This run uses the ASAP7 PDK with modified .lib files. The gates' delay, capacitance and power values were changed, so the results differ from those of the original ASAP7. The other PDK files (.lef, .gds, wire RC) are unchanged.

[src/rtl/tis_pkg.sv]
// Shared definitions for the TIS-100 node accumulator unit:
// op-code encoding and default datapath width / saturation bound.
package tis_pkg;

  typedef enum logic [2:0] {
    OP_NOP = 3'b000,
    OP_ADD = 3'b001,
    OP_SUB = 3'b010,
    OP_NEG = 3'b011,
    OP_SWP = 3'b100,
    OP_SAV = 3'b101,
    OP_MOV = 3'b110,
    OP_CLR = 3'b111
  } tis_op_e;

  localparam int TIS_W   = 11;
  localparam int TIS_SAT = 999;

endpackage

[src/rtl/tis_sat_clamp.sv]
// Combinational N+1-bit to N-bit reduction: clamp to +/-SAT_MAX when
// saturation is enabled, otherwise two's-complement wrap to N bits.
module tis_sat_clamp
  import tis_pkg::*;
#(
  parameter int N       = TIS_W,
  parameter bit SAT_EN  = 1'b1,
  parameter int SAT_MAX = TIS_SAT
) (
  input  logic signed [N:0]   din,
  output logic signed [N-1:0] dout
);

  localparam logic signed [N:0] HI = (N+1)'(SAT_MAX);
  localparam logic signed [N:0] LO = -HI;

  function automatic logic signed [N-1:0] clamp_f(input logic signed [N:0] v);
    if (!SAT_EN) return v[N-1:0];
    if (v > HI)  return HI[N-1:0];
    if (v < LO)  return LO[N-1:0];
    return v[N-1:0];
  endfunction

  assign dout = clamp_f(din);

endmodule

[src/rtl/tis_acc_unit.sv]
// TIS-100 node accumulator unit: ACC/BAK registers, one op per accepted
// request, registered result and flags behind a valid/ready handshake.
module tis_acc_unit
  import tis_pkg::*;
#(
  parameter int N       = TIS_W,
  parameter bit SAT_EN  = 1'b1,
  parameter int SAT_MAX = TIS_SAT
) (
  input  logic                clk,
  input  logic                rst_n,
  input  logic                in_valid,
  output logic                in_ready,
  input  logic [2:0]          op,
  input  logic signed [N-1:0] operand,
  output logic                out_valid,
  input  logic                out_ready,
  output logic signed [N-1:0] res,
  output logic                zero,
  output logic                neg
);

  logic signed [N-1:0] acc_q, acc_d;
  logic signed [N-1:0] bak_q, bak_d;
  logic signed [N-1:0] res_q, res_d;
  logic                zero_q, zero_d;
  logic                neg_q, neg_d;
  logic                out_valid_q, out_valid_d;

  logic signed [N:0]   acc_x, opnd_x, arith_x;
  logic signed [N-1:0] arith_y;
  logic                accept;

  assign in_ready = !out_valid_q || out_ready;
  assign accept   = in_valid && in_ready;

  // Sign-extend by one bit so sums and differences cannot overflow before the clamp.
  assign acc_x  = {acc_q[N-1], acc_q};
  assign opnd_x = {operand[N-1], operand};

  always_comb begin
    arith_x = '0;
    case (tis_op_e'(op))
      OP_ADD:  arith_x = acc_x + opnd_x;
      OP_SUB:  arith_x = acc_x - opnd_x;
      OP_NEG:  arith_x = -acc_x;
      OP_MOV:  arith_x = opnd_x;
      default: arith_x = '0;
    endcase
  end

  tis_sat_clamp #(
    .N       (N),
    .SAT_EN  (SAT_EN),
    .SAT_MAX (SAT_MAX)
  ) u_clamp (
    .din  (arith_x),
    .dout (arith_y)
  );

  always_comb begin
    acc_d       = acc_q;
    bak_d       = bak_q;
    res_d       = res_q;
    zero_d      = zero_q;
    neg_d       = neg_q;
    out_valid_d = out_valid_q;
    if (accept) begin
      case (tis_op_e'(op))
        OP_ADD, OP_SUB, OP_NEG, OP_MOV: acc_d = arith_y;
        // BAK is always in range, so the swap needs no clamp.
        OP_SWP: begin
          acc_d = bak_q;
          bak_d = acc_q;
        end
        OP_SAV:  bak_d = acc_q;
        OP_CLR:  acc_d = '0;
        default: acc_d = acc_q;
      endcase
      res_d       = acc_d;
      zero_d      = (acc_d == '0);
      neg_d       = acc_d[N-1];
      out_valid_d = 1'b1;
    end else if (out_valid_q && out_ready) begin
      out_valid_d = 1'b0;
    end
  end

  always_ff @(posedge clk or negedge rst_n) begin
    if (!rst_n) begin
      acc_q       <= '0;
      bak_q       <= '0;
      res_q       <= '0;
      zero_q      <= 1'b1;
      neg_q       <= 1'b0;
      out_valid_q <= 1'b0;
    end else begin
      acc_q       <= acc_d;
      bak_q       <= bak_d;
      res_q       <= res_d;
      zero_q      <= zero_d;
      neg_q       <= neg_d;
      out_valid_q <= out_valid_d;
    end
  end

  assign res       = res_q;
  assign zero      = zero_q;
  assign neg       = neg_q;
  assign out_valid = out_valid_q;

endmodule

[config.mk]
export PLATFORM = asap7
export DESIGN_NAME = tis_acc_unit
export DESIGN_NICKNAME = d
export VERILOG_FILES = /design/src/rtl/tis_pkg.sv /design/src/rtl/tis_sat_clamp.sv /design/src/rtl/tis_acc_unit.sv
export SDC_FILE = /design/constraint.sdc
export NUM_CORES = 1
export LEC_CHECK = 0
export BC_NLDM_LIB_FILES = /design/modified/asap7sc7p5t_AO_RVT_FF_nldm_211120.lib /design/modified/asap7sc7p5t_INVBUF_RVT_FF_nldm_220122.lib /design/modified/asap7sc7p5t_OA_RVT_FF_nldm_211120.lib /design/modified/asap7sc7p5t_SIMPLE_RVT_FF_nldm_211120.lib /design/modified/asap7sc7p5t_SEQ_RVT_FF_nldm_220123.lib
export BUFFER_PORTS_ARGS = -buffer_cell BUFx2_ASAP7_75t_R
export CAP_MARGIN = 30
export CORE_ASPECT_RATIO = 0.9
export CORE_MARGIN = 0.75
export CORE_UTILIZATION = 40
export CORNER = BC
export CTS_CLUSTER_DIAMETER = 25
export DETAILED_ROUTE_END_ITERATION = 12
export SLEW_MARGIN = 40
export SYNTH_ARGS = -nofsm -noshare
export SYNTH_HDL_FRONTEND = slang
export SYNTH_SLANG_ARGS = --single-unit
[constraint.sdc]
# times in ps, capacitances in fF
create_clock -name clk -period 740 [get_ports clk]
set_input_delay 185 -clock clk [delete_from_list [all_inputs] [get_ports clk]]
set_output_delay 185 -clock clk [all_outputs]
set_load 2 [all_outputs]
[asap7_excerpts/config.mk]
# From asap7/config.mk (excerpt)
# The design's config.mk overrides what is set with ?=.
export DONT_USE_CELLS          = *x1p*_ASAP7* *xp*_ASAP7*
export DONT_USE_CELLS          += SDF* ICG*
export MIN_ROUTING_LAYER       ?= M2
export MIN_CLK_ROUTING_LAYER   ?= M4
export MAX_ROUTING_LAYER       ?= M7
[asap7_excerpts/tech.lef]
# From asap7/lef/asap7_tech_1x_201209.lef (excerpt)
LAYER M2
  TYPE ROUTING ;
  DIRECTION HORIZONTAL ;
  WIDTH 0.018 ;
  PITCH 0.045 0.036 ;
END M2
LAYER M3
  TYPE ROUTING ;
  DIRECTION VERTICAL ;
  PITCH 0.036 ;
  WIDTH 0.018 ;
END M3
LAYER M4
  TYPE ROUTING ;
  DIRECTION HORIZONTAL ;
  PITCH 0.048 ;
  WIDTH 0.024 ;
END M4
LAYER M5
  TYPE ROUTING ;
  DIRECTION VERTICAL ;
  PITCH 0.048 ;
  WIDTH 0.024 ;
END M5
LAYER M6
  TYPE ROUTING ;
  DIRECTION HORIZONTAL ;
  PITCH 0.064 ;
  WIDTH 0.032 ;
END M6
LAYER M7
  TYPE ROUTING ;
  DIRECTION VERTICAL ;
  PITCH 0.064 ;
  WIDTH 0.032 ;
  TYPE ROUTING ;
  DIRECTION VERTICAL ;
END M7
# From asap7/lef/asap7sc7p5t_28_R_1x_220121a.lef (excerpt)
SITE asap7sc7p5t
  CLASS CORE ;
  SIZE 0.054 BY 0.270 ;
END asap7sc7p5t
[asap7_excerpts/setRC.tcl]
# From asap7/setRC.tcl (excerpt)
# Resistance in kohm and capacitance in fF, per um of wire. Final timing uses extracted values instead.
set_layer_rc -layer M2 -resistance 4.62311E-02 -capacitance 1.84542E-01
set_layer_rc -layer M3 -resistance 3.63251E-02 -capacitance 1.53955E-01
set_layer_rc -layer M4 -resistance 2.03083E-02 -capacitance 1.89434E-01
set_layer_rc -layer M5 -resistance 1.93005E-02 -capacitance 1.71593E-01
set_layer_rc -layer M6 -resistance 1.18619E-02 -capacitance 1.76146E-01
set_layer_rc -layer M7 -resistance 1.25311E-02 -capacitance 1.47030E-01
set_wire_rc -signal -resistance 3.23151E-02 -capacitance 1.73323E-01
set_wire_rc -clock -resistance 5.13971E-02 -capacitance 1.44549E-01
[asap7_excerpts/modified/cells.lib]
/* modified .lib: these are not the original PDK's values */
/* An excerpt, not the whole library; the values are the modified ones that the flow read. It holds,
   for a selection of cell families, the type with the most instances after synthesis of the first
   run. Some cells of the worst setup path after synthesis of the first run are included. Delay
   tables are given for some arcs of that path, cut to the rows and columns near its slews and
   loads. Where several tables fit an arc's edges, the slowest sets its delay; tables that set no
   delay on this path are left out. The other tables are samples, cut to their first index points.
   All files have the units and conditions of the first. Other cells, attributes and tables are
   omitted. */
/* /design/modified/asap7sc7p5t_AO_RVT_FF_nldm_211120.lib (modified) */
library (asap7sc7p5t_AO_RVT_FF_nldm_211120) {
  delay_model : table_lookup;
  capacitive_load_unit (1,ff);
  leakage_power_unit : "1pW";
  time_unit : "1ps";
  voltage_unit : "1V";
  input_threshold_pct_fall : 50;
  input_threshold_pct_rise : 50;
  nom_voltage : 0.77;
  output_threshold_pct_fall : 50;
  output_threshold_pct_rise : 50;
  slew_lower_threshold_pct_fall : 10;
  slew_lower_threshold_pct_rise : 10;
  slew_upper_threshold_pct_fall : 90;
  slew_upper_threshold_pct_rise : 90;
  lu_table_template (delay_template_7x7_x1) {
    variable_1 : input_net_transition;
    variable_2 : total_output_net_capacitance;
  }
  cell (AO21x1_ASAP7_75t_R) {
    area : 0.08748;
    leakage_power () {
      value : 39.3672;
    }
    pin (Y) {
      direction : output;
      function : "(A1 * A2) + (B)";
    }
    pin (A1) {
      direction : input;
      capacitance : 0.613808;
    }
    pin (A2) {
      direction : input;
      capacitance : 0.627831;
    }
    pin (B) {
      direction : input;
      capacitance : 0.628118;
    }
  }
  cell (AOI21x1_ASAP7_75t_R) {
    area : 0.11664;
    pin (Y) {
      direction : output;
      function : "(!A1 * !B) + (!A2 * !B)";
      timing () {
        related_pin : "A2";
        timing_sense : negative_unate;
        timing_type : combinational;
        cell_rise (delay_template_7x7_x1) {
          index_1 ("5, 10, 20");
          index_2 ("0.36, 0.72");
          values ( \
            "4.96428, 5.68196", \
            "5.82416, 6.5816", \
            "7.0462, 7.93838" \
          );
        }
      }
    }
    pin (A1) {
      direction : input;
      capacitance : 1.22739;
    }
    pin (A2) {
      direction : input;
      capacitance : 1.07887;
    }
    pin (B) {
      direction : input;
      capacitance : 1.2292;
    }
  }
}
/* /design/modified/asap7sc7p5t_INVBUF_RVT_FF_nldm_220122.lib (modified) */
library (asap7sc7p5t_INVBUF_RVT_FF_nldm_211120) {
  lu_table_template (delay_template_7x7_x1) {
    variable_1 : input_net_transition;
    variable_2 : total_output_net_capacitance;
  }
  cell (BUFx2_ASAP7_75t_R) {
    area : 0.0729;
    leakage_power () {
      value : 47.8382;
    }
    pin (Y) {
      direction : output;
      function : "A";
    }
    pin (A) {
      direction : input;
      capacitance : 0.536649;
    }
  }
  cell (BUFx4f_ASAP7_75t_R) {
    area : 0.11664;
    pin (Y) {
      direction : output;
      function : "A";
      timing () {
        related_pin : "A";
        timing_sense : positive_unate;
        timing_type : combinational;
        cell_fall (delay_template_7x7_x1) {
          index_1 ("5, 10, 20");
          index_2 ("5.76, 11.52");
          values ( \
            "9.60397, 12.0197", \
            "10.6866, 13.0979", \
            "12.6172, 15.0381" \
          );
        }
      }
    }
    pin (A) {
      direction : input;
      capacitance : 1.01365;
    }
  }
  cell (INVx1_ASAP7_75t_R) {
    area : 0.04374;
    leakage_power () {
      value : 16.9604;
    }
    pin (Y) {
      direction : output;
      function : "!A";
    }
    pin (A) {
      direction : input;
      capacitance : 0.758925;
    }
  }
  cell (INVx2_ASAP7_75t_R) {
    area : 0.05832;
    pin (Y) {
      direction : output;
      function : "!A";
      timing () {
        related_pin : "A";
        timing_sense : negative_unate;
        timing_type : combinational;
        cell_rise (delay_template_7x7_x1) {
          index_1 ("5, 10, 20");
          index_2 ("5.76, 11.52");
          values ( \
            "8.99102, 15.3559", \
            "10.3575, 16.7697", \
            "13.3047, 19.7139" \
          );
        }
      }
    }
    pin (A) {
      direction : input;
      capacitance : 1.4657;
    }
  }
}
/* /design/modified/asap7sc7p5t_OA_RVT_FF_nldm_211120.lib (modified) */
library (asap7sc7p5t_OA_RVT_FF_nldm_211120) {
  lu_table_template (delay_template_7x7_x1) {
    variable_1 : input_net_transition;
    variable_2 : total_output_net_capacitance;
  }
  power_lut_template (power_template_7x7_x1) {
    variable_1 : input_transition_time;
    variable_2 : total_output_net_capacitance;
  }
  cell (OA211x2_ASAP7_75t_R) {
    area : 0.11664;
    pin (Y) {
      direction : output;
      function : "(A1 * B * C) + (A2 * B * C)";
      timing () {
        related_pin : "C";
        timing_sense : positive_unate;
        timing_type : combinational;
        when : "(A1 * A2 * B)";
        cell_fall (delay_template_7x7_x1) {
          index_1 ("5, 10");
          index_2 ("1.44, 2.88");
          values ( \
            "21.1721, 23.4375", \
            "22.3631, 24.6389" \
          );
        }
      }
    }
    pin (A1) {
      direction : input;
      capacitance : 0.660223;
    }
    pin (A2) {
      direction : input;
      capacitance : 0.695911;
    }
    pin (B) {
      direction : input;
      capacitance : 0.533161;
    }
    pin (C) {
      direction : input;
      capacitance : 0.545658;
    }
  }
  cell (OA21x2_ASAP7_75t_R) {
    area : 0.10206;
    leakage_power () {
      value : 71.0358;
    }
    pin (Y) {
      direction : output;
      function : "(A1 * B) + (A2 * B)";
      internal_power () {
        related_pin : "B";
        when : "(!A1 * A2)";
        rise_power (power_template_7x7_x1) {
          index_1 ("5, 10");
          index_2 ("1.44, 2.88");
          values ( \
            "0.159192, 0.166559", \
            "0.154866, 0.161744" \
          );
        }
      }
    }
    pin (A1) {
      direction : input;
      capacitance : 0.754396;
    }
    pin (A2) {
      direction : input;
      capacitance : 0.791158;
    }
    pin (B) {
      direction : input;
      capacitance : 0.776312;
    }
  }
}
/* /design/modified/asap7sc7p5t_SIMPLE_RVT_FF_nldm_211120.lib (modified) */
library (asap7sc7p5t_SIMPLE_RVT_FF_nldm_250407) {
  lu_table_template (delay_template_7x7) {
    variable_1 : input_net_transition;
    variable_2 : total_output_net_capacitance;
  }
  power_lut_template (power_template_7x7) {
    variable_1 : input_transition_time;
    variable_2 : total_output_net_capacitance;
  }
  cell (AND2x2_ASAP7_75t_R) {
    area : 0.08748;
    cell_leakage_power : 63.0588;
    leakage_power () {
      value : 63.0588;
    }
    pin (Y) {
      direction : output;
      function : "(A * B)";
      timing () {
        related_pin : "A";
        timing_sense : positive_unate;
        timing_type : combinational;
        cell_rise (delay_template_7x7) {
          index_1 ("5, 10, 20");
          index_2 ("1.44, 2.88");
          values ( \
            "9.82207, 11.5039", \
            "10.4777, 12.1579", \
            "11.6477, 13.3368" \
          );
        }
      }
    }
    pin (A) {
      direction : input;
      capacitance : 0.616424;
    }
    pin (B) {
      direction : input;
      capacitance : 0.628942;
    }
  }
  cell (FAx1_ASAP7_75t_R) {
    area : 0.20412;
    pin (CON) {
      direction : output;
      function : "(!A * !B) + (!A * !CI) + (!B * !CI)";
      timing () {
        related_pin : "B";
        timing_sense : negative_unate;
        timing_type : combinational;
        when : "(A * !CI)";
        cell_fall (delay_template_7x7) {
          index_1 ("10, 20, 40");
          index_2 ("1.44, 2.88, 5.76");
          values ( \
            "14.7975, 20.0611, 30.3925", \
            "17.3991, 22.7098, 33.0864", \
            "21.8955, 27.9902, 38.522" \
          );
        }
      }
    }
    pin (SN) {
      direction : output;
      function : "(A * B * !CI) + (A * !B * CI) + (!A * B * CI) + (!A * !B * !CI)";
    }
    pin (A) {
      direction : input;
      capacitance : 2.08415;
    }
    pin (B) {
      direction : input;
      capacitance : 2.28682;
    }
    pin (CI) {
      direction : input;
      capacitance : 1.68432;
    }
  }
  cell (MAJx2_ASAP7_75t_R) {
    area : 0.13122;
    cell_leakage_power : 58.2485;
    leakage_power () {
      value : 58.2485;
    }
    pin (Y) {
      direction : output;
      function : "(A * B) + (A * C) + (B * C)";
    }
    pin (A) {
      direction : input;
      capacitance : 0.673291;
    }
    pin (B) {
      direction : input;
      capacitance : 1.27571;
    }
    pin (C) {
      direction : input;
      capacitance : 1.0986;
    }
  }
  cell (NAND2x1_ASAP7_75t_R) {
    area : 0.08748;
    cell_leakage_power : 35.0509;
    leakage_power () {
      value : 35.0509;
    }
    pin (Y) {
      direction : output;
      function : "(!A) + (!B)";
      timing () {
        related_pin : "A";
        timing_sense : negative_unate;
        timing_type : combinational;
        cell_rise (delay_template_7x7) {
          index_1 ("5, 10, 20");
          index_2 ("0.72, 1.44, 2.88");
          values ( \
            "6.7468, 8.48876, 11.8749", \
            "8.17276, 9.92513, 13.3343", \
            "10.696, 12.7811, 16.3247" \
          );
        }
      }
    }
    pin (A) {
      direction : input;
      capacitance : 0.895553;
    }
    pin (B) {
      direction : input;
      capacitance : 0.896856;
    }
  }
  cell (NOR2x1_ASAP7_75t_R) {
    area : 0.08748;
    cell_leakage_power : 18.8079;
    leakage_power () {
      value : 18.8079;
    }
    pin (Y) {
      direction : output;
      function : "(!A * !B)";
    }
    pin (A) {
      direction : input;
      capacitance : 0.871552;
    }
    pin (B) {
      direction : input;
      capacitance : 0.883352;
    }
  }
  cell (NOR3x1_ASAP7_75t_R) {
    area : 0.16038;
    pin (Y) {
      direction : output;
      function : "(!A * !B * !C)";
      timing () {
        related_pin : "C";
        timing_sense : negative_unate;
        timing_type : combinational;
        cell_fall (delay_template_7x7) {
          index_1 ("10, 20");
          index_2 ("1.44, 2.88");
          values ( \
            "13.4817, 17.2511", \
            "16.734, 20.5584" \
          );
        }
      }
    }
    pin (A) {
      direction : input;
      capacitance : 1.14818;
    }
    pin (B) {
      direction : input;
      capacitance : 1.11719;
    }
    pin (C) {
      direction : input;
      capacitance : 1.08576;
    }
  }
  cell (OR3x1_ASAP7_75t_R) {
    area : 0.08748;
    cell_leakage_power : 37.8595;
    leakage_power () {
      value : 37.8595;
    }
    pin (Y) {
      direction : output;
      function : "(A) + (B) + (C)";
    }
    pin (A) {
      direction : input;
      capacitance : 0.575252;
    }
    pin (B) {
      direction : input;
      capacitance : 0.539605;
    }
    pin (C) {
      direction : input;
      capacitance : 0.568716;
    }
  }
  cell (OR5x1_ASAP7_75t_R) {
    area : 0.11664;
    pin (Y) {
      direction : output;
      function : "(A) + (B) + (C) + (D) + (E)";
      timing () {
        related_pin : "A";
        timing_sense : positive_unate;
        timing_type : combinational;
        cell_fall (delay_template_7x7) {
          index_1 ("10, 20, 40");
          index_2 ("0.72, 1.44, 2.88");
          values ( \
            "27.6276, 31.0321, 36.5434", \
            "30.313, 33.7168, 39.2162", \
            "35.6578, 39.1227, 44.6436" \
          );
        }
      }
    }
    pin (A) {
      direction : input;
      capacitance : 0.499259;
    }
    pin (B) {
      direction : input;
      capacitance : 0.459781;
    }
    pin (C) {
      direction : input;
      capacitance : 0.458017;
    }
    pin (D) {
      direction : input;
      capacitance : 0.458374;
    }
    pin (E) {
      direction : input;
      capacitance : 0.494251;
    }
  }
  cell (TIEHIx1_ASAP7_75t_R) {
    area : 0.04374;
    cell_leakage_power : 0.354587;
    leakage_power () {
      value : 0.354587;
    }
    pin (H) {
      direction : output;
      function : "1";
    }
  }
  cell (XNOR2x2_ASAP7_75t_R) {
    area : 0.16038;
    cell_leakage_power : 132.754;
    leakage_power () {
      value : 132.754;
    }
    pin (Y) {
      direction : output;
      function : "(A * B) + (!A * !B)";
      internal_power () {
        related_pin : "B";
        rise_power (power_template_7x7) {
          index_1 ("5, 10, 20");
          index_2 ("1.44, 2.88, 5.76");
          values ( \
            "1.2172, 1.23641, 1.25271", \
            "1.20557, 1.22363, 1.24093", \
            "1.19852, 1.21694, 1.2344" \
          );
        }
      }
    }
    pin (A) {
      direction : input;
      capacitance : 1.01731;
    }
    pin (B) {
      direction : input;
      capacitance : 0.95348;
    }
  }
  cell (XOR2x2_ASAP7_75t_R) {
    area : 0.16038;
    pin (Y) {
      direction : output;
      function : "(A * !B) + (!A * B)";
      timing () {
        related_pin : "B";
        timing_sense : non_unate;
        timing_type : combinational;
        cell_rise (delay_template_7x7) {
          index_1 ("5, 10");
          index_2 ("1.44, 2.88, 5.76");
          values ( \
            "19.2426, 21.3633, 24.9925", \
            "20.5676, 22.6944, 26.3144" \
          );
        }
      }
    }
    pin (A) {
      direction : input;
      capacitance : 0.936076;
    }
    pin (B) {
      direction : input;
      capacitance : 1.01684;
    }
  }
}
/* /design/modified/asap7sc7p5t_SEQ_RVT_FF_nldm_220123.lib (modified) */
library (asap7sc7p5t_SEQ_RVT_FF_nldm_220123) {
  lu_table_template (delay_template_7x7) {
    variable_1 : input_net_transition;
    variable_2 : total_output_net_capacitance;
  }
  power_lut_template (passive_power_template_7x1) {
    variable_1 : input_transition_time;
  }
  cell (DFFASRHQNx1_ASAP7_75t_R) {
    area : 0.37908;
    leakage_power () {
      value : 131.563;
    }
    pin (QN) {
      direction : output;
      function : "IQN";
      timing () {
        related_pin : "CLK";
        timing_sense : non_unate;
        timing_type : rising_edge;
        cell_rise (delay_template_7x7) {
          index_1 ("5, 10, 20");
          index_2 ("0.72, 1.44");
          values ( \
            "28.4468, 31.1664", \
            "29.6134, 32.3408", \
            "31.6984, 34.4261" \
          );
        }
      }
    }
    pin (CLK) {
      direction : input;
      capacitance : 0.427679;
      internal_power () {
        when : "(!D * !RESETN * !SETN * !QN)";
        rise_power (passive_power_template_7x1) {
          index_1 ("5, 10");
          values ( \
            "0.24084, 0.237355" \
          );
        }
      }
    }
    pin (D) {
      direction : input;
      capacitance : 0.529915;
    }
    pin (RESETN) {
      direction : input;
      capacitance : 0.682473;
    }
    pin (SETN) {
      direction : input;
      capacitance : 0.989791;
    }
    ff (IQN,IQNN) {
      clear : "!SETN";
      clocked_on : "CLK";
      next_state : "!D";
      preset : "!RESETN";
    }
  }
}
# results with the modified .lib
[After elaboration in Yosys (flattened, before gate mapping)]
Index checks and enable logic that the tools add are counted.
Storage, ports and cells
  register bits: 25
  bits in latches: 0
  RAM bits: 0
  bits in read-only memories: 0
  bits of input ports: 18
  output and inout bits: 15
  word-level logic and storage cells: 38
  memories kept: 0
Operators by class
  add/subtract/negate cells: 3
  multiply operators: 0
  div/mod/pow operators: 0
  $lt $le $gt $ge: 2
  eq/ne operators: 7
  shift operators: 0
  mux-type cells: 12
  bitwise gates (word level): 0
  reduce and logical (&&, ||, !) cells: 9
Operators by type and width (number)
  two-way mux 11 bit: 5
  one-hot mux 12 bit (4 select lines): 1
  one-hot mux 11 bit (3 select lines): 1
  adder 11 x 11 -> 12 bit: 1
  equality test 3 bit, second input constant: 4
  greater-than comparator 12 x 11 -> 1 bit, second input constant: 1
  < comparator 12 x 11 -> 1 bit, second input constant: 1
  negator 11 -> 12 bit: 1
  subtractor 11 x 11 -> 12 bit: 1
  logical NOT 11 bit: 1
  equality test 3 x 2 -> 1 bit, second input constant: 2
  two-way mux 1 bit: 5
  OR reduction 4 bit: 1
  equality test 3 x 1 -> 1 bit, second input constant: 1
  logical AND 1 bit: 2
  AND reduction 2 bit: 1
  nonzero test 2 bit: 1
  OR reduction 2 bit: 1
  logical NOT 1 bit: 1
  logical OR 1 bit: 1

[Longest topological paths before layout]
Gate-level depths: netlist of the first run.
  depth in word-level cells: 10
  depth in mapped cells: 16
  gate-level depth less buffers: 14

[By module]
From an unflattened synthesis of the first run, not the netlist that was laid out.
Second synthesis, totals
  cells, all modules: 353
  area, all modules: 43.405 µm²
Modules (own cells, without submodules)
  tis_acc_unit: times used 1, cells each 328, area each 40.970 µm², sequential area each 9.098 µm²
  tis_sat_clamp: times used 1, cells each 25, area each 2.435 µm², sequential area each 0.000 µm²

[Worst setup path before layout of the first run]
No wires, ideal clock.
  path kind: input to register
  from: input op[1]
  to: register res_q[3] (netlist: res[3])
  setup time: 11.3 ps
  arrival time: 451.6 ps
  data required time: 728.7 ps
  path slack: 277.1 ps
  stages on the path: 16
  buffers on the path: 2
  cell sequence: BUFx2 INVx2 OA31x2 XOR2x2 FAx1 INVx1 MAJx2 NOR3x1 OA21x2 OR3x1 AO32x1 OR5x1 AO22x1 BUFx4f OA211x2 AOI21x1
On the way
  cells in the longest elaborated chain, start to end: 9
  elaborated cells on any way between the ends: 18
  those cells by class: order compare (2); eq/ne (6); mux (9); reduce/logical (1)
RTL lines
  from (decl): line tis_acc_unit.sv:14  | input logic [2:0] op,
  equality test 3 bit (tied with other cells): line tis_acc_unit.sv:43, tis_acc_unit.sv:69
  one-hot mux 12 bit (4 select lines): line tis_acc_unit.sv:43  | case (tis_op_e'(op))
  < comparator 12 x 11 -> 1 bit: line tis_sat_clamp.sv:20  | if (v < LO) return LO[N-1:0];
  two-way mux 1 bit (2 in series): line tis_sat_clamp.sv:20
  two-way mux 11 bit: line tis_sat_clamp.sv:21  | return v[N-1:0];
  two-way mux 11 bit: line tis_sat_clamp.sv:20
  one-hot mux 11 bit (3 select lines) *: line tis_acc_unit.sv:69  | case (tis_op_e'(op))
  two-way mux 11 bit *: line tis_acc_unit.sv:68  | if (accept) begin
  to (signal assigned): line tis_acc_unit.sv:100  | res_q <= res_d;
  to (decl): line tis_acc_unit.sv:25  | logic signed [N-1:0] res_q, res_d;
Mark *: on every way between the ends. The rest lies on a longest branch, timed or not. The select of a mux whose other input is x is not followed.
A chain may end at the register's enable or synchronous reset.

[Worst setup path in the final report of the first run]
  from: input op[1]
  to: register res_q[4] (netlist: res[4])
The elaborated chain is that of the path after synthesis.

[Cells and area after synthesis of the first run, for the excerpt's cell types]
Instances and area
  INVx1: number 34, total area 1.487 µm²
  NAND2x1: number 28, total area 2.449 µm²
  OA21x2: number 25, total area 2.552 µm²
  DFFASRHQNx1: number 24, total area 9.098 µm²
  AND2x2: number 23, total area 2.012 µm²
  XNOR2x2: number 22, total area 3.528 µm²
  OR3x1: number 18, total area 1.575 µm²
  AO21x1: number 16, total area 1.400 µm²
  BUFx2: number 16, total area 1.166 µm²
  NOR2x1: number 12, total area 1.050 µm²
  OA211x2: number 11, total area 1.283 µm²
  XOR2x2: number 10, total area 1.604 µm²
  AOI21x1: number 9, total area 1.050 µm²
  NOR3x1: number 8, total area 1.283 µm²
  MAJx2: number 5, total area 0.656 µm²
  BUFx4f: number 4, total area 0.467 µm²
  OR5x1: number 3, total area 0.350 µm²
  INVx2: number 2, total area 0.117 µm²
  FAx1: number 1, total area 0.204 µm²
  TIEHIx1: number 1, total area 0.044 µm²
  other types (25): number 128, total area 16.869 µm²
  all cells: number 400, total area 50.243 µm²

[Worst setup path after synthesis of the first run, arc by arc]
No wires, ideal clock.
Launch
  path kind: input to register
  arrival at the input port: 185.0 ps
Arc by arc
  BUFx2: pins A to Y, edge in and out fall to fall, input transition 0.0 ps, fanout 7, load capacitance 5.96 fF, arc delay 11.6 ps
  INVx2: pins A to Y, edge in and out fall to rise, input transition 11.4 ps, fanout 10, load capacitance 7.37 fF, arc delay 12.6 ps
  OA31x2: pins A2 to Y, edge in and out rise to rise, input transition 20.0 ps, fanout 1, load capacitance 1.02 fF, arc delay 17.9 ps
  XOR2x2: pins B to Y, edge in and out rise to rise, input transition 6.7 ps, fanout 2, load capacitance 3.55 fF, arc delay 22.6 ps
  FAx1: pins B to CON, edge in and out rise to fall, input transition 12.3 ps, fanout 2, load capacitance 1.62 fF, arc delay 16.1 ps
  INVx1: pins A to Y, edge in and out fall to rise, input transition 23.5 ps, fanout 1, load capacitance 1.26 fF, arc delay 9.7 ps
  MAJx2: pins B to Y, edge in and out rise to rise, input transition 11.6 ps, fanout 3, load capacitance 3.15 fF, arc delay 20.7 ps
  NOR3x1: pins C to Y, edge in and out rise to fall, input transition 12.6 ps, fanout 3, load capacitance 2.65 fF, arc delay 17.5 ps
  OA21x2: pins A1 to Y, edge in and out fall to fall, input transition 23.3 ps, fanout 2, load capacitance 1.88 fF, arc delay 16.8 ps
  OR3x1: pins C to Y, edge in and out fall to fall, input transition 7.4 ps, fanout 1, load capacitance 0.51 fF, arc delay 20.8 ps
  AO32x1: pins A3 to Y, edge in and out fall to fall, input transition 8.1 ps, fanout 4, load capacitance 2.30 fF, arc delay 20.6 ps
  OR5x1: pins A to Y, edge in and out fall to fall, input transition 12.2 ps, fanout 1, load capacitance 0.46 fF, arc delay 27.0 ps
  AO22x1: pins B2 to Y, edge in and out fall to fall, input transition 10.6 ps, fanout 1, load capacitance 1.01 fF, arc delay 14.7 ps
  BUFx4f: pins A to Y, edge in and out fall to fall, input transition 7.2 ps, fanout 10, load capacitance 7.69 fF, arc delay 10.9 ps
  OA211x2: pins C to Y, edge in and out fall to fall, input transition 8.2 ps, fanout 1, load capacitance 1.08 fF, arc delay 21.4 ps
  AOI21x1: pins A2 to Y, edge in and out fall to rise, input transition 8.1 ps, fanout 1, load capacitance 0.53 fF, arc delay 5.8 ps
At the end point
  arrival time: 451.6 ps
  data required time: 728.7 ps
  path slack: 277.1 ps

# results with the modified .lib
==> results of run 1 <==
tightest hold or removal path, cell delays in order (launching register included):
cell and delay (ps):
DFFASRHQNx1 29, INVx1 6, AO22x1 11
cells by family after synthesis:
group	Yosys count
adder cells (fa/ha/maj)	6
other	1
XOR/XNOR	32
AND/OR/NAND/NOR	135
flip-flops	24
buffers and inverters	70
AO/OA/AOI/OAI	132
final timing paths:
kind                             start  endpoint  slack (ps)  depth (start not counted)
max in group asynchronous        rst_n      zero         550                          1
worst min register to register    zero      zero          37                          2
worst max-delay path             op[1]    res[4]         266                         15
worst min-delay path              zero      zero          37                          2
min in group asynchronous        rst_n  bak_q[5]         164                          1
worst max register to register  res[4]    res[4]         428                         12
power breakdown:
group	total, W	leakage (nW)	internal [W]	switching [W]
Combinational	0.000228	16.6	0.000106	0.000122
Clock	0.0000250	0.209	0.0000117	0.0000133
Sequential	0.0000814	2.04	0.0000497	0.0000318
synthesized netlist by cell type, types with 5 or more instances:
master        n  area share
AND2x2       23       0.040
AND3x1       14       0.024
AO21x1       16       0.028
AO22x1        6       0.016
AO32x1        9       0.021
AOI21x1       9       0.021
AOI22x1       9       0.026
BUFx2        16       0.023
BUFx6f        7       0.020
DFFASRHQNx1  24        0.18
INVx1        34       0.030
MAJx2         5       0.013
NAND2x1      28       0.049
NOR2x1       12       0.021
NOR3x1        8       0.026
OA211x2      11       0.026
OA21x2       25       0.051
OA22x2       14       0.041
OA33x2        5       0.015
OAI21x1       8       0.019
OR2x2        11       0.019
OR3x1        18       0.031
OR4x1         9       0.018
XNOR2x2      22       0.070
XOR2x2       10       0.032
sequential cells by signal, indices dropped and copies added, names as in the netlist:
name       flops
bak_q         11
out_valid      1
res           11
zero           1
per-stage QoR:
step / area [sq um] / cells / setup slack (ps) / hold slack, ps / power, W
after CTS: 52.5 / 503 / 270 / 37.3 / 0.000335
after global placement: 52.1 / 499 / 248 / 36.9 / 0.000308
after floorplan: 51.2 / 423 / 277 / 33.9 / 0.000288
after global routing: 52.5 / 503 / 259 / 38.4 / 0.000349
after detailed placement: 52.1 / 499 / 245 / 37.1 / 0.000309
final: 52.5 / 503 / 266 / 36.8 / 0.000335
area by class of cell:
cell class              count  area [sq um]
fillers                   669          71.4
repair buffers             32          2.33
flip-flops and latches     24          9.10
clock buffers               4         0.481
multi-input cells         305          35.7
tie cells                  24          1.05
well taps                  78          2.27
inverters                  36          1.60
metal layers:
layer / track usage / vias up
M7: 0 / -
M6: 0 / 0
M5: 0.00519 / 0
M4: 0.0128 / 17
M3: 0.169 / 227
M2: 0.213 / 2234
M1: - / 1472
==> summary.md, run 1 <==
| Metric | Value |
|---|---|
| Area Overhead vs Synth | `4.58%` |
| CTS tree | `built` |
| Dpl hpwl | `867 um` |
| Clock sink total | `24` |
| Least-Margin Pin Slew | `150 ps` |
| Global route overflow | `0` |
| Compound-Gate Fraction of Synth Area | `0.337` |
| Gr usage total | `0.0828` |
| M3 routed WL | `543 um` |
| Worst skew pair latency | `around 25 ps` |
| Site Rows | `39` |
| Via/cell ratio | `7.85` |
| CP Data Required Time | `roughly 750 ps` |
| Critical Path End Type | `register` |
| RSZ-0062 raised after global routing | `false` |
| Post_cts resized | `0` |
| IO Pins | `33` |
| Drt pass-1 iters | `4` |
| Drt initial violations | `roughly 120` |
| # Post-CTS Setup Buffers | `0` |
| Slew Viols, Final | `0` |
| Initial Utilization | `0.405` |
| Yosys cell types | `45` |
| Ant. Diodes | `0` |
| End-of-flow core utilization | `0.424` |
| Die Width | `approximately 13 um` |
| Critical Path, Cell by Cell | `BUFx2, INVx2, OA31x2, XOR2x2, FAx1, INVx1, MAJx2, NOR3x1, OA21x2, OR3x1, AO32x1, OR5x1, AO22x1, OA211x2, AOI21x1` |
| Pwr dens | `approximately 6400 nW/um^2` |
| Crit start category | `input port` |
| Yosys reg bits | `24` |
| Mapped Avg Cell Area | `between 0.1 and 0.15 sq um` |
| Leakage dissipation | `18.9 nW` |
| Hold buffer count at CTS | `0` |
| Commonest non-fill, non-tap cell in the layout | `INVx1` |
| Buffers & Inverters on Critical Path | `3` |
| Max clock buf depth | `2` |
| Outcome | `completed` |
| WP data arrival | `between 400 and 500 ps` |
| Worst Path Max Fanout | `16` |
| Worst path top cell family by delay | `compound AO/OA/AOI/OAI gates` |
| Clk_skew | `1.44 ps` |
| M2 wire length | `approximately 470 um` |
| Simple-Gate Fraction of Synth Area | `0.255` |
| Slew margin rel. | `0.533` |
| Core Area | `124 sq um` |
| Drt drc | `0` |
| First-pass GRT wire length | `1.77 mm` |
| Post-route clock period utilization | `0.640` |
| Largest family of logic cells by synthesized area | `compound AO/OA/AOI/OAI gates` |
| Predominant post-synthesis flop cell | `DFFASRHQNx1` |
| WL M4 | `85 um` |
| H-tree Lvls | `1` |
| PortBufs | `32` |
| Setup TNS | `0 ps` |
| Slowest cell on the critical path | `OA211x2` |
| Most frequent cells in the layout | `INVx1, BUFx2, NAND2x1` |
| Final Hold Fails | `0` |
| Top sig layer | `M5` |
| Die ar. | `162 sq um` |
| Fin crit period | `roughly 470 ps` |
| Post-synthesis xor/xnor area fraction | `0.102` |
| WL final | `1.11 mm` |
| Cts bufs inserted | `3` |
| Clock transition at the registers of the reported paths | `11 ps` |
| Routability Congestion | `0.550` |
| Adder-Cell Fraction of Synth Area | `0.0171` |
| Nets | `445` |
| Crit path kind | `input port to register` |
| Cells after Synth | `400` |
| Fmax achieved | `2.11 GHz` |
| Antenna Nets Post-Route | `0` |
| Fraction of layout cells with a size suffix above 1 | `0.416` |
| Final setup violation count | `0` |
| WL per Instance | `2.20 um` |
| Largest net degree at the start of global routing | `25` |
| FFs w/ async S/R, synth | `1.00` |
| CTS root buf | `BUFx4` |
| HP Class | `register to register` |
| Die Ht | `12.1 um` |
| Worst path max stage delay | `30 ps` |
| Register area share after synthesis | `0.181` |
| Vias in the first global route | `roughly 3400` |
| Max Cap Violations | `0` |
| Peak VDD IR | `0.00116 V` |
| Routed vias | `approximately 4000` |
| Netlist Area Pre-Place | `50.2 sq um` |
| Synthesis Warnings | `1` |
Power figures use the tool's default switching activity.
==> run 2, diff against run 1 <==
==> constraint.sdc (replaced) <==
# times in ps, capacitances in fF
create_clock -name clk -period 470 [get_ports clk]
set_input_delay 117.5 -clock clk [delete_from_list [all_inputs] [get_ports clk]]
set_output_delay 117.5 -clock clk [all_outputs]
set_load 2 [all_outputs]
# results with the modified .lib
==> run 2 against run 1 <==
  * Setup slack got worse by 200 ps
  * Global-route usage grew 0.10 points
  * Register-to-register slack lost 270 ps
  * Clock skew is 0.53 ps higher
  * Final cell count grew 0.20%
  * Via count shrank 0.86%
  * Core utilization grew 0.071 points
  * Total power up 58%
  * Critical endpoint unchanged
  * Sequential cell count unchanged
  * Wire length is 0.72% higher
==> summary.md, run 2 (synthesis results as in run 1) <==
| Metric | Value |
|---|---|
| Outcome | `completed` |
| Hold buffer count at CTS | `0` |
| End-of-flow core utilization | `0.425` |
| First-pass GRT wire length | `about 1.8 mm` |
| Max Cap Violations | `0` |
| Worst skew pair latency | `25 ps` |
| Cts bufs inserted | `3` |
| Die Ht | `12.1 um` |
| Final std cells w/o fill | `504` |
| Fin crit period | `408 ps` |
| Drt pass-1 iters | `2` |
| Post_cts resized | `0` |
| Power share of the sequential group | `0.244` |
| Placed cell count | `500` |
| Crit path kind | `input port to register` |
| Via/cell ratio | `between 7 and 8` |
| HP Class | `register to register` |
| Int Pwr | `0.000264 W` |
| Worst Path Max Fanout | `16` |
| Fmax achieved | `about 2.5 GHz` |
| WL per Instance | `2.21 um` |
| Drt drc | `0` |
| Sw frac | `0.500` |
| Most frequent cells in the layout | `INVx1, BUFx2, NAND2x1` |
| # Post-CTS Setup Buffers | `0` |
| Buffers & Inverters on Critical Path | `3` |
| CTS tree | `built` |
| Nets | `446` |
| Pwr dens | `10000 nW/um^2` |
| Commonest non-fill, non-tap cell in the layout | `INVx1` |
| Leakage dissipation | `between 15 and 20 nW` |
| Clock sink total | `24` |
| Area Overhead vs Synth | `4.76%` |
| Worst path top cell family by delay | `compound AO/OA/AOI/OAI gates` |
| Core Area | `124 sq um` |
| PortBufs | `32` |
| Routed vias | `just under 4000` |
| Crit start category | `input port` |
| Clk_skew | `1.97 ps` |
| Setup TNS | `0 ps` |
| Routability Congestion | `between 0.5 and 0.6` |
| Worst path max stage delay | `around 30 ps` |
| Least-Margin Pin Slew | `153 ps` |
| Antenna Nets Post-Route | `0` |
| Logic pwr share | `0.681` |
| Slew Viols, Final | `0` |
| Slowest cell on the critical path | `OA211x2` |
| Vias in the first global route | `about 3500` |
| Die Width | `between 10 and 15 um` |
| CTS root buf | `BUFx4` |
| Filler cells | `676` |
| Largest net degree at the start of global routing | `25` |
| Fraction of layout cells with a size suffix above 1 | `0.418` |
| Post-route clock period utilization | `0.867` |
| Critical Path, Cell by Cell | `BUFx2, INVx2, OA31x2, XOR2x2, FAx1, INVx1, MAJx2, NOR3x1, OA21x2, OR3x1, AO32x1, OR5x1, AO22x1, OA211x2, AOI21x1` |
| Site Rows | `39` |
| Initial Utilization | `0.405` |
| CP Data Required Time | `484 ps` |
| IO Pins | `33` |
| Gr usage total | `0.0838` |
| Clock transition at the registers of the reported paths | `12 ps` |
| Final Hold Fails | `0` |
| Peak VDD IR | `0.00196 V` |
| Critical Path End Type | `register` |
| Ant. Diodes | `0` |
| Final setup violation count | `0` |
| RSZ-0062 raised after global routing | `false` |
| Max clock buf depth | `2` |
| WL final | `roughly 1.1 mm` |
| P_sw | `0.000264 W` |
| Global route overflow | `0` |
| H-tree Lvls | `1` |
| WP data arrival | `422 ps` |
| Drt initial violations | `108` |
| Slew margin rel. | `0.522` |
| Die ar. | `162 sq um` |
| Clock power share | `0.075` |
| Dpl hpwl | `868 um` |
==> run 2: cell types whose count changed in the layout (fill, tap and decap cells not counted), sizes merged <==
cell,previous run,this run
BUF,36,37
==> run 2: worst reg2reg max path: stages, from the launching register on <==
cell         delay (ps)
DFFASRHQNx1          54
INVx1                35
AO21x1               19
AOI221x1              7
AO32x1               19
OAI21x1              12
OA211x2              22
OR3x1                23
AO31x2               14
OR5x1                31
AO22x1               29
OA211x2              32
AOI21x1               6
==> run 2: final timing paths <==
check	from	endpoint	slack [ps]	depth (start not counted)
min in group asynchronous	rst_n	res[2]	96	1
max reg2reg	res[4]	res[3]	155	12
max in group asynchronous	rst_n	zero	348	1
min reg2reg	zero	zero	37	2
min	zero	zero	37	2
max	op[1]	res[4]	62	15
==> run 2: power by group through the flow <==
stage	Combinational [W]	Clock, W	Sequential, W
2_1_floorplan	0.000360	0	0.0000933
3_3_place_gp	0.000356	0	0.000129
3_5_place_dp	0.000358	0	0.000129
4_1_cts	0.000359	0.0000398	0.000128
5_1_grt	0.000375	0.0000419	0.000131
6_report	0.000359	0.0000397	0.000129
==> run 2: per-layer routing <==
metal / vias up / wire length, um / GRT usage
M7: - / 0 / 0
M5: 0 / 9 / 0.00545
M6: 0 / 0 / 0
M3: 209 / 540 / 0.169
M4: 17 / 81 / 0.0136
M1: 1474 / - / -
M2: 2216 / 483 / 0.218
==> run 2: cell type report <==
cell class | instances | area (sq um) | share of cell area
Clock buffer | 4 | 0.481 | 0.00914
Tie cell | 24 | 1.05 | 0.0199
Inverter | 36 | 1.60 | 0.0305
Timing Repair Buffer | 33 | 2.42 | 0.0460
Sequential cell | 24 | 9.10 | 0.173
Tap cell | 78 | 2.27 | 0.0432
Multi-Input combinational cell | 305 | 35.7 | 0.678
==> run 2: metrics by stage <==
stage / power (W) / instance area (sq um) / worst slack [ps] / hold WS, ps
2_1_floorplan: 0.000453 / 51.2 / 74.6 / 33.9
3_3_place_gp: 0.000485 / 52.2 / 45.5 / 36.9
3_5_place_dp: 0.000487 / 52.2 / 39.0 / 36.7
4_1_cts: 0.000527 / 52.6 / 65.4 / 36.8
5_1_grt: 0.000549 / 52.6 / 53.4 / 38.6
6_report: 0.000528 / 52.6 / 62.5 / 36.7
==> run 3, diff against run 2 <==
--- a/config.mk
+++ b/config.mk
@@ -14,6 +14,7 @@
 export CORNER = BC
 export CTS_CLUSTER_DIAMETER = 25
 export DETAILED_ROUTE_END_ITERATION = 12
+export PLACE_DENSITY = 0.69
 export SLEW_MARGIN = 40
 export SYNTH_ARGS = -nofsm -noshare
 export SYNTH_HDL_FRONTEND = slang
# results with the modified .lib
==> run 3 against run 2 <==
  * Total power fell by 1.4%
  * Combinational power is essentially flat
  * Sequential share of layout area increased by 0.058 points
  * Clock power is 21% lower
  * Fmax barely moved
  * Final cell count fell by 0.20%
  * Critical endpoint is now res[3]
  * Largest cell class unchanged
  * Largest power group unchanged
==> summary.md, run 3 (synthesis results as in run 1) <==
| Metric | Value |
|---|---|
| Setup TNS | `0 ps` |
| Least-Margin Pin Slew | `between 150 and 200 ps` |
| Fin crit period | `408 ps` |
| CTS root buf | `BUFx4` |
| CP Data Required Time | `484 ps` |
| RSZ-0062 raised after global routing | `false` |
| Ant. Diodes | `0` |
| Dpl hpwl | `864 um` |
| CTS tree | `built` |
| Placed cell count | `500` |
| Most frequent cells in the layout | `INVx1, BUFx2, NAND2x1` |
| Critical Path, Cell by Cell | `BUFx2, INVx2, OA31x2, XOR2x2, FAx1, INVx1, MAJx2, NOR3x1, OA21x2, OR3x1, AO32x1, OR5x1, AO22x1, OA211x2, AOI21x1` |
| WL per Instance | `2.18 um` |
| Drt initial violations | `128` |
| Pwr dens | `9920 nW/um^2` |
| Clock transition at the registers of the reported paths | `11 ps` |
| Fmax achieved | `around 2.5 GHz` |
| Max Cap Violations | `0` |
| Routability Congestion | `0.556` |
| Hold buffer count at CTS | `0` |
| Post-route clock period utilization | `0.868` |
| Area Overhead vs Synth | `4.41%` |
| # Post-CTS Setup Buffers | `0` |
| Worst path max stage delay | `30 ps` |
| Clk_skew | `roughly 1.6 ps` |
| Gr usage total | `0.0829` |
| Sw frac | `0.507` |
| Crit start category | `input port` |
| Slew margin rel. | `0.512` |
| Cts bufs inserted | `3` |
| Peak VDD IR | `0.00219 V` |
| WL final | `1.10 mm` |
| Die Ht | `12.1 um` |
| Largest net degree at the start of global routing | `25` |
| Core Area | `124 sq um` |
| P_sw | `0.000264 W` |
| Critical Path End Type | `register` |
| Slew Viols, Final | `0` |
| Worst Path Max Fanout | `16` |
| Global route overflow | `0` |
| Outcome | `completed` |
| Slowest cell on the critical path | `OA211x2` |
| M3 routed WL | `541 um` |
| Via/cell ratio | `approximately 7.9` |
| Die ar. | `162 sq um` |
| Routed vias | `between 3000 and 4000` |
| Antenna Nets Post-Route | `0` |
| Tot Pwr | `0.000520 W` |
| Post_cts resized | `0` |
| Power share of the sequential group | `0.247` |
| Crit path kind | `input port to register` |
| Vias in the first global route | `between 3000 and 4000` |
| WL M4 | `76 um` |
| Filler cells | `639` |
| Drt pass-1 iters | `3` |
| Commonest non-fill, non-tap cell in the layout | `INVx1` |
| Leakage dissipation | `18.8 nW` |
| Initial Utilization | `0.405` |
| Fraction of layout cells with a size suffix above 1 | `0.416` |
| First-pass GRT wire length | `1.77 mm` |
| Final Hold Fails | `0` |
| M2 wire length | `471 um` |
| Max clock buf depth | `2` |
| Final std cells w/o fill | `503` |
| H-tree Lvls | `1` |
| Int Pwr | `about 0.00026 W` |
| Logic pwr share | `0.693` |
| Drt drc | `0` |
| Nets | `446` |
| IO Pins | `33` |
| Worst skew pair latency | `roughly 25 ps` |
| HP Class | `register to register` |
| Site Rows | `39` |
| Die Width | `between 10 and 15 um` |
| Clock sink total | `24` |
| Final setup violation count | `0` |
| PortBufs | `32` |
| WP data arrival | `~420 ps` |
| Clock power share | `0.060` |
## run 3: critical path, delay by kind of cell
kind	cells	cell delay, ps
simple gates	3	69
compound gates	6	124
buf+inv	3	44
xor+xnor	1	23
fa+ha+maj	2	38
## run 3: metal layers
layer  part of all wire  GRT usage
M2                 0.43      0.212
M3                 0.49      0.168
M4                0.069     0.0150
M5               0.0091    0.00571
M6                    0          0
M7                    0          0
## run 3: area by class of cell
type,count,area (sq um),share of cell area
clock buffers,3,0.306,0.00584
well taps,78,2.27,0.0434
multi-input cells,305,35.7,0.681
tie cells,24,1.05,0.0200
flip-flops and latches,24,9.10,0.173
repair buffers,33,2.42,0.0461
inverters,36,1.60,0.0306
## run 3: worst paths after layout
kind	startpoint	endpoint	slack [ps]	depth (start not counted)
min reg2reg	zero	zero	37	2
max in group asynchronous	rst_n	zero	348	1
min	zero	zero	37	2
min in group asynchronous	rst_n	bak_q[5]	96	1
max reg2reg	res[6]	res[1]	154	12
max	op[1]	res[3]	62	15
## run 3: per-stage QoR
step / area [sq um] / hold WS, ps / worst slack, ps / util
2_1_floorplan: 51.2 / 33.9 / 74.6 / -
3_3_place_gp: 52.2 / 37.2 / 47.3 / 0.421
3_5_place_dp: 52.2 / 36.7 / 41.4 / 0.421
4_1_cts: 52.5 / 37.2 / 66.3 / 0.423
5_1_grt: 52.5 / 39.2 / 53.5 / 0.423
6_report: 52.5 / 36.8 / 62.2 / 0.423
## run 3: power groups by stage
stage          logic, W  registers (W)  clock network, W
6_report       0.000360       0.000129         0.0000313
5_1_grt        0.000375       0.000131         0.0000335
4_1_cts        0.000359       0.000128         0.0000313
3_5_place_dp   0.000358       0.000129                 0
3_3_place_gp   0.000355       0.000128                 0
2_1_floorplan  0.000360      0.0000933                 0
